**src/rtl/c17_result_collector_if.sv**
```systemverilog
// Handshake and netlist-facing bundle for c17_result_collector.
// slave modport: collector side. master modport: upstream/consumer/netlist side.
interface c17_result_collector_if #(
  parameter int DEPTH = 8
) ();
  localparam int LW = $clog2(DEPTH) + 1;

  logic          in_valid;
  logic          in_ready;
  logic [4:0]    in_data;
  logic [4:0]    net_in;
  logic [1:0]    net_out;
  logic          out_valid;
  logic          out_ready;
  logic [1:0]    out_data;
  logic [LW-1:0] level;
  logic          mismatch;

  modport slave (
    input  in_valid, in_data, net_out, out_ready,
    output in_ready, net_in, out_valid, out_data, level, mismatch
  );

  modport master (
    output in_valid, in_data, net_out, out_ready,
    input  in_ready, net_in, out_valid, out_data, level, mismatch
  );
endinterface

```
**src/rtl/c17_result_collector.sv**
```systemverilog
// Collection stage for the path-balanced c17 netlist: launches vectors,
// tracks them with a LATENCY-deep valid tag and captures results into a
// DEPTH-entry FIFO. Credits (level) reserve a FIFO slot for every launched
// vector, so capture never has to be refused.
// Optional golden-model checker enabled by defining C17_COLLECT_CHECK_EN.
module c17_result_collector #(
  parameter int LATENCY = 5,
  parameter int DEPTH   = 8
) (
  input  logic                      clk,
  input  logic                      rst_n,
  c17_result_collector_if.slave     bus
);
  localparam int AW = $clog2(DEPTH);
  localparam logic [AW:0] FULL_LVL = (AW+1)'(DEPTH);

  logic [LATENCY:1] tag_q;
  logic [4:0]       net_in_q;
  logic [AW:0]      level_q, level_d;
  logic [AW:0]      wr_q, rd_q;
  logic [1:0]       mem_q [DEPTH];
  logic             launch, pop, capture, fifo_nempty;

  assign bus.in_ready  = (level_q < FULL_LVL);
  assign launch        = bus.in_valid && bus.in_ready;
  assign fifo_nempty   = (wr_q != rd_q);
  assign pop           = fifo_nempty && bus.out_ready;
  assign capture       = tag_q[LATENCY];

  assign bus.net_in    = net_in_q;
  assign bus.out_valid = fifo_nempty;
  // Head read straight from storage; gated so stale contents never show while empty.
  assign bus.out_data  = fifo_nempty ? mem_q[rd_q[AW-1:0]] : 2'b00;
  assign bus.level     = level_q;

  // Credit next-state: launch reserves a slot, pop releases one.
  always_comb begin
    level_d = level_q;
    if (launch && !pop)      level_d = level_q + 1'b1;
    else if (!launch && pop) level_d = level_q - 1'b1;
  end

  // Launch register and valid-tag shift register tracking in-flight vectors.
  always_ff @(posedge clk or negedge rst_n) begin
    if (!rst_n) begin
      tag_q    <= '0;
      net_in_q <= '0;
    end else begin
      tag_q[1] <= launch;
      for (int i = 2; i <= LATENCY; i++) tag_q[i] <= tag_q[i-1];
      net_in_q <= launch ? bus.in_data : 5'b0;
    end
  end

  // FIFO pointers (extra MSB distinguishes full from empty) and credit counter.
  always_ff @(posedge clk or negedge rst_n) begin
    if (!rst_n) begin
      wr_q    <= '0;
      rd_q    <= '0;
      level_q <= '0;
    end else begin
      if (capture) wr_q <= wr_q + 1'b1;
      if (pop)     rd_q <= rd_q + 1'b1;
      level_q <= level_d;
    end
  end

  // FIFO storage; contents need no reset because the pointers define validity.
  always_ff @(posedge clk) begin
    if (capture) mem_q[wr_q[AW-1:0]] <= bus.net_out;
  end

`ifdef C17_COLLECT_CHECK_EN
  logic [1:0] exp_q [LATENCY:1];
  logic       mismatch_q;

  function automatic logic [1:0] c17_golden(input logic [4:0] v);
    logic n1, n2, n3, n6, n7, n22, n23;
    {n1, n2, n3, n6, n7} = v;
    n22 = (n1 & n3) | (n2 & ~(n3 & n6));
    n23 = ~(n3 & n6) & (n2 | n7);
    return {n23, n22};
  endfunction

  // Expected-result pipeline alongside the tag, and sticky compare at capture.
  always_ff @(posedge clk or negedge rst_n) begin
    if (!rst_n) begin
      for (int i = 1; i <= LATENCY; i++) exp_q[i] <= 2'b00;
      mismatch_q <= 1'b0;
    end else begin
      exp_q[1] <= c17_golden(bus.in_data);
      for (int i = 2; i <= LATENCY; i++) exp_q[i] <= exp_q[i-1];
      if (capture && (bus.net_out != exp_q[LATENCY])) mismatch_q <= 1'b1;
    end
  end

  assign bus.mismatch = mismatch_q;
`else
  assign bus.mismatch = 1'b0;
`endif
endmodule

```
**src/flat_wrapper.sv**
```systemverilog
// flat-port wrapper written by rule: the top's interface ports become plain ports
module c17_result_collector_flat 
#(
  parameter int LATENCY = 5,
  parameter int DEPTH   = 8
)
  (clk, rst_n, bus_in_valid, bus_in_data, bus_net_out, bus_out_ready, bus_in_ready, bus_net_in, bus_out_valid, bus_out_data, bus_level, bus_mismatch);
  c17_result_collector_if #(.DEPTH(DEPTH)) bus_i ();
  input  logic clk;
  input  logic rst_n;
  input wire logic [$bits(bus_i.in_valid)-1:0] bus_in_valid;
  input wire logic [$bits(bus_i.in_data)-1:0] bus_in_data;
  input wire logic [$bits(bus_i.net_out)-1:0] bus_net_out;
  input wire logic [$bits(bus_i.out_ready)-1:0] bus_out_ready;
  output wire logic [$bits(bus_i.in_ready)-1:0] bus_in_ready;
  output wire logic [$bits(bus_i.net_in)-1:0] bus_net_in;
  output wire logic [$bits(bus_i.out_valid)-1:0] bus_out_valid;
  output wire logic [$bits(bus_i.out_data)-1:0] bus_out_data;
  output wire logic [$bits(bus_i.level)-1:0] bus_level;
  output wire logic [$bits(bus_i.mismatch)-1:0] bus_mismatch;
  assign bus_i.in_valid = bus_in_valid;
  assign bus_i.in_data = bus_in_data;
  assign bus_i.net_out = bus_net_out;
  assign bus_i.out_ready = bus_out_ready;
  assign bus_in_ready = bus_i.in_ready;
  assign bus_net_in = bus_i.net_in;
  assign bus_out_valid = bus_i.out_valid;
  assign bus_out_data = bus_i.out_data;
  assign bus_level = bus_i.level;
  assign bus_mismatch = bus_i.mismatch;
  c17_result_collector #(.LATENCY(LATENCY), .DEPTH(DEPTH)) u_core (.clk(clk), .rst_n(rst_n), .bus(bus_i));
endmodule
```
**config.mk**
```make
export PLATFORM = asap7
export DESIGN_NAME = c17_result_collector_flat
export DESIGN_NICKNAME = d
export VERILOG_FILES = /design/src/rtl/c17_result_collector_if.sv /design/src/rtl/c17_result_collector.sv /design/src/flat_wrapper.sv
export SDC_FILE = /design/constraint.sdc
export NUM_CORES = 1
export LEC_CHECK = 0
export ABC_AREA = 1
export BUFFER_PORTS_ARGS = -buffer_cell BUFx3_ASAP7_75t_R
export CAP_MARGIN = 30
export CORE_MARGIN = 1.2
export CORE_UTILIZATION = 58
export CORNER = BC
export DETAILED_ROUTE_END_ITERATION = 10
export GPL_TIMING_DRIVEN = 1
export PLACE_DENSITY = 0.81
export SYNTH_ARGS = -nofsm -noshare
export SYNTH_HDL_FRONTEND = slang
export SYNTH_SLANG_ARGS = --single-unit
```
**constraint.sdc**
```tcl
# times in ps, capacitances in fF
create_clock -name clk -period 293 [get_ports clk]
set_input_delay 14.65 -clock clk [delete_from_list [all_inputs] [get_ports clk]]
set_output_delay 14.65 -clock clk [all_outputs]
set_load 2 [all_outputs]
```
==> results.md, run 1 <==
- Outcome: completed
- Area delta synth->final: 21.9%
- Row cnt: 24
- Largest net degree at the start of global routing: 23
- Die height: 9.25 µm
- Flops & latches, synth: 38
- Placed Area: 31.1 µm²
- Hold WC Path Type: in -> async
- Die width: between 9 and 10 µm
- Total global routing overflow: 0
- Detailed router's first-iteration violation count: 26
- GP Congestion: 0.510
- Via Count: ~1700
- Post-DP HPWL: about 340 µm
- Crit Path Max Fanout: 7
- Total Negative Setup Slacks: 0 ps
- Setup violators final: 0
- Antenna diodes: 0
- Final worst path period need: ~250 ps
- Tot GR Track Use: 0.0681
- Cell-internal power: ~0.00067 W
- IO Port Bufs: 23
- Seq pwr share: 0.385
- H-Tree Depth: 2
- Final hold vios: 0
- Share of cells above drive strength 1: 0.309
- First-pass GRT wire length: 749 µm
- Crit Path Class: reg -> reg
- Cell count after synthesis: between 150 and 200
- Clock sink count: 38
- Length of the first detailed-routing pass in iterations: 2
- DRC errors left: 0
- Vias in the first global route: 1660
- Period utilization: 0.854
- Core ar.: 44.1 µm²
- Yosys cell types: 24
- Worst ir drop on vdd: ~5.7 mV
- WP data arrival: around 280 ps
- Total routed wirelength: around 450 µm
- Final Skew: just under 3 ps
- Cts bufs inserted: 5
- Worst-Margin Slew: approximately 74 ps
- Leakage power: between 15 and 20 nW
- Design area: approximately 33 µm²
- Mapped Area: approximately 27 µm²
- Sw Pwr: 0.000422 W
- Setup crit end kind: flip-flop
- Max Fclk: roughly 4000 MHz
- CTS max path bufs: 2
- Die area: around 86 µm²
- DR vias/cell: between 5 and 6
- RSZ-0062 raised after global routing: no
- Final #Nets: ~270
- Most frequent cells in the layout: 29 x INVx1, 29 x NOR2x1, 27 x BUFx2, 24 x BUFx3, 23 x AO21x1
- Clock share of power: 0.092
- Yosys warns: 1
- CP required: around 320 ps
- Syn avg cell area: roughly 0.14 µm²
- Startpoint Class: flip-flop
- Slew HR: 0.768
- Worst-path clk slew: around 25 ps
- Seq/Total Area, Yosys: 0.477
- CTS tree: done
- Pwr dens: roughly 33000 nW/µm²
- Combinational Power Share: 0.523
- Io pins: 25
- Clk Latency, worst-skew pair: roughly 38 ps
- Maxcap violations: 0
- Fin. max-slew vios: 0
- Wirelength per Cell: 1.48 µm
- Antenna-violating nets left: 0
- Clock Tree Root: BUFx2
- Sw frac: 0.385
- Initial Utilization: 0.618
-- Yosys cell counts --
library cell / instances / area, µm²
BUFx6f: 2 / 0.292
NOR2x1: 29 / 2.54
OA21x2: 5 / 0.510
DFFHQNx1: 16 / 4.67
AND2x2: 2 / 0.175
XOR2x2: 11 / 1.76
OAI21x1: 5 / 0.583
NAND2x2: 4 / 0.583
TIELOx1: 1 / 0.0437
XNOR2x2: 5 / 0.802
FAx1: 1 / 0.204
BUFx2: 2 / 0.146
DFFASRHQNx1: 22 / 8.34
OR4x1: 1 / 0.102
NAND2x1: 5 / 0.437
AO21x1: 23 / 2.01
AND3x1: 14 / 1.22
TIEHIx1: 1 / 0.0437
AOI21x1: 4 / 0.467
XOR2x1: 1 / 0.175
AOI221x1: 3 / 0.612
XNOR2x1: 1 / 0.175
INVx1: 29 / 1.27
BUFx3: 1 / 0.0875
-- kinds of logic after synthesis --
group	share of synthesized area
simple gates	0.186
fa+ha+maj	0.00749
buf+inv	0.0658
xor+xnor	0.107
other cells	0.00321
flops	0.477
compound gates	0.154
-- what timing repair did --
item / CTS / global route
endpoints found under the hold margin: 45 / 0
resized for setup: 0 / 0
hold buffers: 20 / 0
setup buffers: 0 / 0
-- layer usage --
layer  part of all wire  global-route usage  routed length (µm)  vias up
M1                    -                   -                   -      695
M2                 0.35               0.143                 156      927
M3                 0.52               0.141                 235       93
M4                0.093              0.0235                  42       22
M5                0.036              0.0224                  16        0
M6                    0                   0                   0        0
M7                    0                   0                   0        -
-- stage by stage --
step                setup WS [ps]  std cells  utilization  total power (W)  hold slack, ps
finish                       42.7        304        0.754          0.00109            4.14
global route                 35.3        304        0.754          0.00114            1.82
CTS                          43.8        304        0.754          0.00110            3.84
detailed placement           47.4        276        0.706         0.000992            18.7
global placement             54.4        276        0.706         0.000981            18.1
floorplan                    61.8        209            -         0.000910           -2.25
-- power groups by stage --
stage          Clock (W)  Combinational, W  Sequential (W)
2_1_floorplan          0          0.000508        0.000401
3_3_place_gp           0          0.000557        0.000424
3_5_place_dp           0          0.000564        0.000428
4_1_cts         0.000102          0.000574        0.000420
5_1_grt         0.000107          0.000600        0.000428
6_report        0.000100          0.000572        0.000421
-- final timing paths --
check | from | slack (ps) | endpoint | depth (start not counted)
hold / removal | rst_n | 4 | u_core.bus.net_in[0] | 3
setup reg to reg | u_core.rd_q[2] | 43 | u_core.bus.level[2] | 9
max in group asynchronous | rst_n | 269 | u_core.wr_q[1] | 3
hold reg to reg | u_core.tag_q[3] | 32 | u_core.tag_q[4] | 1
min in group clk | bus_out_ready | 4 | u_core.rd_q[0] | 3
setup / recovery | u_core.rd_q[2] | 43 | u_core.bus.level[2] | 9
-- critical path: stages, from the launching register on --
cell and delay, ps:
DFFASRHQNx1 67, XNOR2x1 27, NAND2x2 13, OAI21x1 19
NAND2x1 25, FAx1 26, INVx1 15, OAI21x1 10
NAND2x1 9, XOR2x2 25
-- flip-flops by register name (all words and copies together), names as in the netlist --
| name | count |
|---|---|
| u_core.bus.net_in | 5 |
| u_core.wr_q | 4 |
| u_core.rd_q | 4 |
| u_core.bus.level | 4 |
| u_core.tag_q | 5 |
| u_core.mem_q | 16 |
-- final cells by class --
type                       count  area [µm²]
clock buffer                   8       0.627
multi-input combinational    114        12.4
fill                         206        10.9
timing repair buffer          44        3.56
inverter                      29        1.27
tie                           23        1.01
tap                           48        1.40
sequential                    38        13.0
No activity file was read; power rests on OpenSTA's default activity.
==> run 2: changes to the inputs <==
==> constraint.sdc (replaced) <==
# times in ps, capacitances in fF
create_clock -name clk -period 293 [get_ports clk]
set_input_delay 58.6 -clock clk [delete_from_list [all_inputs] [get_ports clk]]
set_output_delay 58.6 -clock clk [all_outputs]
set_load 2 [all_outputs]
==> results.md, run 2 (synthesis gave the netlist of run 1 again) <==
- Via Count: 1682
- Clk Latency, worst-skew pair: between 30 and 40 ps
- Io pins: 25
- DRC errors left: 0
- Pwr dens: between 30000 and 40000 nW/µm²
- Outcome: completed
- GP Congestion: just under 0.5
- H-Tree Depth: 2
- Slew HR: 0.804
- Worst ir drop on vdd: between 6 and 7 mV
- Core ar.: approximately 44 µm²
- Most frequent cells in the layout: 29 x INVx1, 29 x NOR2x1, 24 x BUFx3, 23 x AO21x1
- Die height: 9.25 µm
- Combinational Power Share: 0.505
- Tot GR Track Use: 0.0671
- Antenna-violating nets left: 0
- Startpoint Class: flip-flop
- Clock share of power: 0.114
- CTS tree: done
- Leakage power: roughly 16 nW
- Setup crit end kind: output port
- Total routed wirelength: 444 µm
- Cell count after placement: between 200 and 300
- Wirelength per Cell: ~1.6 µm
- Hold Buf Count CTS: 0
- Worst-Margin Slew: approximately 63 ps
- First-pass GRT wire length: 743 µm
- Post-DP HPWL: about 360 µm
- Power Total: between 0.001 and 0.0015 W
- DR vias/cell: between 5 and 6
- CP required: roughly 230 ps
- Antenna diodes: 0
- Post-CTS Setup Inserts: 0
- Vias in the first global route: 1665
- Final worst path period need: 277 ps
- Final Skew: 3.36 ps
- Row cnt: 24
- Length of the first detailed-routing pass in iterations: 4
- Setup violators final: 0
- Total global routing overflow: 0
- IO Port Bufs: 23
- Crit Path Max Fanout: 8
- Sw frac: 0.379
- Share of cells above drive strength 1: 0.250
- Hold WC Path Type: in -> async
- Cts bufs inserted: 5
- Die width: 9.25 µm
- Max Fclk: 3610 MHz
- Sw Pwr: ~0.00042 W
- Fin. max-slew vios: 0
- Cell-internal power: about 0.00069 W
- Initial Utilization: 0.618
- Die area: between 80 and 90 µm²
- Final hold vios: 0
- Largest net degree at the start of global routing: 23
- Largest register FFs: 16
- CTS max path bufs: 2
- Clock sink count: 38
- Total Negative Setup Slacks: 0 ps
- Detailed router's first-iteration violation count: 1
- Crit Path Class: reg -> out
- Fin cells: roughly 280
- WP data arrival: ~220 ps
- Final #Nets: 247
- Period utilization: 0.945
- Worst-path clk slew: about 24 ps
- Seq pwr share: 0.382
- RSZ-0062 raised after global routing: no
- Maxcap violations: 0
- Area delta synth->final: 17.4%
- Post-CTS resize count: 0
- Clock Tree Root: BUFx2
- Fin Hold WS: between 15 and 20 ps
run 2: power by group through the flow:
stage                     sequential [W]  clock [W]  combinational, W
after floorplan                 0.000401          0          0.000508
after global placement          0.000429          0          0.000552
after detailed placement        0.000433          0          0.000562
after CTS                       0.000426   0.000128          0.000564
after global routing            0.000433   0.000133          0.000588
final                           0.000425   0.000126          0.000562
run 2: area by class of cell:
| class | count | area [µm²] |
|---|---|---|
| Clock buffer | 8 | 0.846 |
| Fill cell | 216 | 12.1 |
| Inverter | 29 | 1.27 |
| Multi-Input combinational cell | 114 | 12.4 |
| Sequential cell | 38 | 13.0 |
| Tap cell | 48 | 1.40 |
| Tie cell | 23 | 1.01 |
| Timing Repair Buffer | 24 | 2.10 |
run 2: critical path: stages (launching register included):
cell         delay, ps
DFFASRHQNx1         62
INVx1               40
NOR2x1              13
OA21x2              18
OA21x2              16
OA21x2              16
BUFx3               13
run 2: worst paths after layout:
kind / cells past startpoint / to / startpoint / slack [ps]
max in group asynchronous: 1 / u_core.rd_q[2] / rst_n / 257
worst min register to register: 1 / u_core.tag_q[4] / u_core.tag_q[3] / 32
min in group clk: 2 / u_core.bus.net_in[0] / bus_in_data[0] / 26
worst max-delay path: 6 / bus_out_data[0] / u_core.rd_q[0] / 16
worst min-delay path: 1 / u_core.bus.net_in[1] / rst_n / 19
worst max register to register: 9 / u_core.bus.level[2] / u_core.rd_q[2] / 45
run 2: routing by layer:
metal | track usage | up-vias | part of all wire | wire [µm]
M7 | 0 | - | 0 | 0
M6 | 0 | 0 | 0 | 0
M5 | 0.0253 | 0 | 0.038 | 17
M4 | 0.0197 | 24 | 0.079 | 35
M3 | 0.139 | 83 | 0.52 | 229
M2 | 0.142 | 921 | 0.36 | 161
M1 | - | 654 | - | -
run 2: per-stage QoR:
step	utilization	cell area [µm²]	setup slack, ps
after global routing	0.726	32.0	7.35
after floorplan	-	28.2	61.8
after CTS	0.726	32.0	15.2
final	0.726	32.0	16.3
after global placement	0.706	31.1	54.6
after detailed placement	0.706	31.1	49.0
==> run 3: changes to the inputs <==
--- a/config.mk
+++ b/config.mk
@@ -5,7 +5,7 @@
 export SDC_FILE = /design/constraint.sdc
 export NUM_CORES = 1
 export LEC_CHECK = 0
-export ABC_AREA = 1
+export ABC_AREA = 0
 export BUFFER_PORTS_ARGS = -buffer_cell BUFx3_ASAP7_75t_R
 export CAP_MARGIN = 30
 export CORE_MARGIN = 1.2
==> results.md, run 3 <==
- Outcome: completed
- Detailed router's first-iteration violation count: 48
- Row cnt: 25
- Yosys top cell by area: DFFASRHQNx1
- Setup crit end kind: output port
- Routed wl M4: about 36 µm
- Most common cell after layout, fill and taps aside: INVx1
- Crit Path Max Fanout: 18
- First-pass GRT wire length: between 700 and 800 µm
- CTS tree: done
- Final worst path period need: approximately 280 ps
- Setup violators final: 0
- Total Negative Setup Slacks: 0 ps
- Crit Path Class: reg -> out
- Io pins: 25
- GP Congestion: between 0.4 and 0.5
- Final hold vios: 0
- Die width: around 9.4 µm
- Synth area leaders: DFFASRHQNx1 29%, DFFHQNx1 16%, NAND2x1 6.5%
- M2 WL: roughly 160 µm
- Largest family of logic cells by synthesized area: simple AND/OR/NAND/NOR gates
- Cell count after synthesis: around 200
- Tot GR Track Use: 0.0655
- Final Skew: about 4.6 ps
- Compound-gate portion of the synthesized area: 0.128
- Main synth FF type: DFFASRHQNx1
- Worst-path clk slew: 28 ps
- Total global routing overflow: 0
- CP required: around 230 ps
- Ys async rst share: 0.579
- Most common cell in the netlist: INVx1
- Max Fclk: 3600 MHz
- Cts bufs inserted: 5
- Post-CTS Setup Inserts: 0
- H-Tree Depth: 2
- Post-CTS resize count: 0
- Antenna diodes: 0
- Power Total: about 0.00073 W
- Clock sink count: 38
- Adder-cell share of the synthesized area: 0.00721
- IO Port Bufs: 23
- Largest register FFs: 16
- Pwr dens: approximately 22000 nW/µm²
- Wirelength per Cell: roughly 1.5 µm
- Via Count: between 1500 and 2000
- Period utilization: 0.948
- Mapped Area: ~28 µm²
- Hold Buf Count CTS: 0
- Yosys warns: 1
- DRC errors left: 0
- Maxcap violations: 0
- Leakage power: 17.8 nW
- RSZ-0062 raised after global routing: no
- Core ar.: 46.7 µm²
- Flops & latches, synth: 38
- Place WS: about 47 ps
- Hold WC Path Type: in -> async
- Area delta synth->final: 14.2%
- Startpoint Class: flip-flop
- Total routed wirelength: 431 µm
- Share of cells above drive strength 1: 0.267
- Final #Nets: roughly 250
- Syn avg cell area: roughly 0.14 µm²
- Post-synth top area share: 0.295
- Die height: between 9 and 10 µm
- Initial Utilization: 0.607
- WP data arrival: 219 ps
- CTS max path bufs: 2
- Clock Tree Root: BUFx2
- Simple-Gate Fraction of Synth Area: 0.236
- Fin. max-slew vios: 0
- Most frequent cells in the layout: 29 x INVx1, 28 x BUFx3, 22 x DFFASRHQNx1, 22 x TIEHIx1, 21 x NAND2x1
- Clk Latency, worst-skew pair: about 40 ps
- M3 WL: ~210 µm
- Slew HR: 0.784
- Antenna-violating nets left: 0
- Largest net degree at the start of global routing: 23
- Length of the first detailed-routing pass in iterations: 3
- Worst ir drop on vdd: 4.56 mV
- Seq/Total Area, Yosys: 0.459
- Die area: approximately 90 µm²
- Worst-Margin Slew: about 69 ps
- XOR/XNOR share of the synthesized area: 0.0705
- Final WS setup: between 15 and 20 ps
- Post-DP HPWL: 315 µm
- Top post-synthesis cells by count: 29 x INVx1, 22 x DFFASRHQNx1, 21 x NAND2x1, 16 x DFFHQNx1, 13 x AND3x1
- Vias in the first global route: between 1500 and 2000
- Yosys cell types: 35
- DR vias/cell: about 6
-- run 3: cell count changes in the layout (fill, tap and decap cells not counted), moves of 5 or more --
cell,before,now
NAND2x1,5,21
OR3x1,0,6
NOR2x1,29,10
XOR2x2,11,3
OR4x1,1,6
AO21x1,23,9
AND4x1,0,7
OA211x2,0,8
-- run 3: path summary, 6_finish.rpt --
| path | startpoint | end | slack [ps] | cells past startpoint |
|---|---|---|---|---|
| max | u_core.wr_q[0] | bus_out_data[1] | 15 | 5 |
| min | rst_n | u_core.tag_q[1] | 18 | 1 |
| max reg2reg | u_core.wr_q[0] | u_core.bus.level[1] | 43 | 7 |
| min reg2reg | u_core.tag_q[1] | u_core.tag_q[2] | 32 | 1 |
| max in group asynchronous | rst_n | u_core.bus.net_in[3] | 258 | 1 |
| min in group clk | bus_in_data[4] | u_core.bus.net_in[4] | 25 | 2 |
-- run 3: layout make-up --
class,instances,area (µm²)
sequential,38,13.0
inverter,30,1.33
clock inverter,2,0.146
multi-input combinational,116,12.5
fill,270,14.3
tie,23,1.01
clock buffer,6,0.437
timing repair buffer,28,2.45
tap,50,1.46
-- run 3: metal layers --
layer,track usage,share of wire
M2,0.142,0.36
M4,0.0171,0.084
M3,0.126,0.49
M5,0.0366,0.060
M7,0,0
M6,0,0
-- run 3: power breakdown --
part / total, W / switching [W] / internal, W
clock network: 0.0000987 / 0.0000674 / 0.0000313
registers: 0.000282 / 0.0000502 / 0.000232
logic: 0.000346 / 0.000163 / 0.000183
total: 0.000727 / 0.000281 / 0.000446
-- run 3: per-stage QoR --
step / util / hold WS (ps) / cells / area [µm²]
2_1_floorplan: - / 30.8 / 219 / 29.2
3_3_place_gp: 0.680 / 31.0 / 285 / 31.7
3_5_place_dp: 0.680 / 31.6 / 285 / 31.7
4_1_cts: 0.693 / 18.0 / 293 / 32.3
5_1_grt: 0.693 / 16.4 / 293 / 32.3
6_report: 0.693 / 17.5 / 293 / 32.3
-- run 3: critical path, stage by stage, from the launching register on --
cell	delay [ps]
DFFASRHQNx1	65
XOR2x1	24
OR4x1	30
BUFx3	27
AND3x1	17
BUFx3	14
-- run 3: logic make-up after synthesis --
logic type | after synthesis
simple gates | 70
buf+inv | 42
flops | 38
compound gates | 33
xor+xnor | 12
other cells | 2
fa+ha+maj | 1
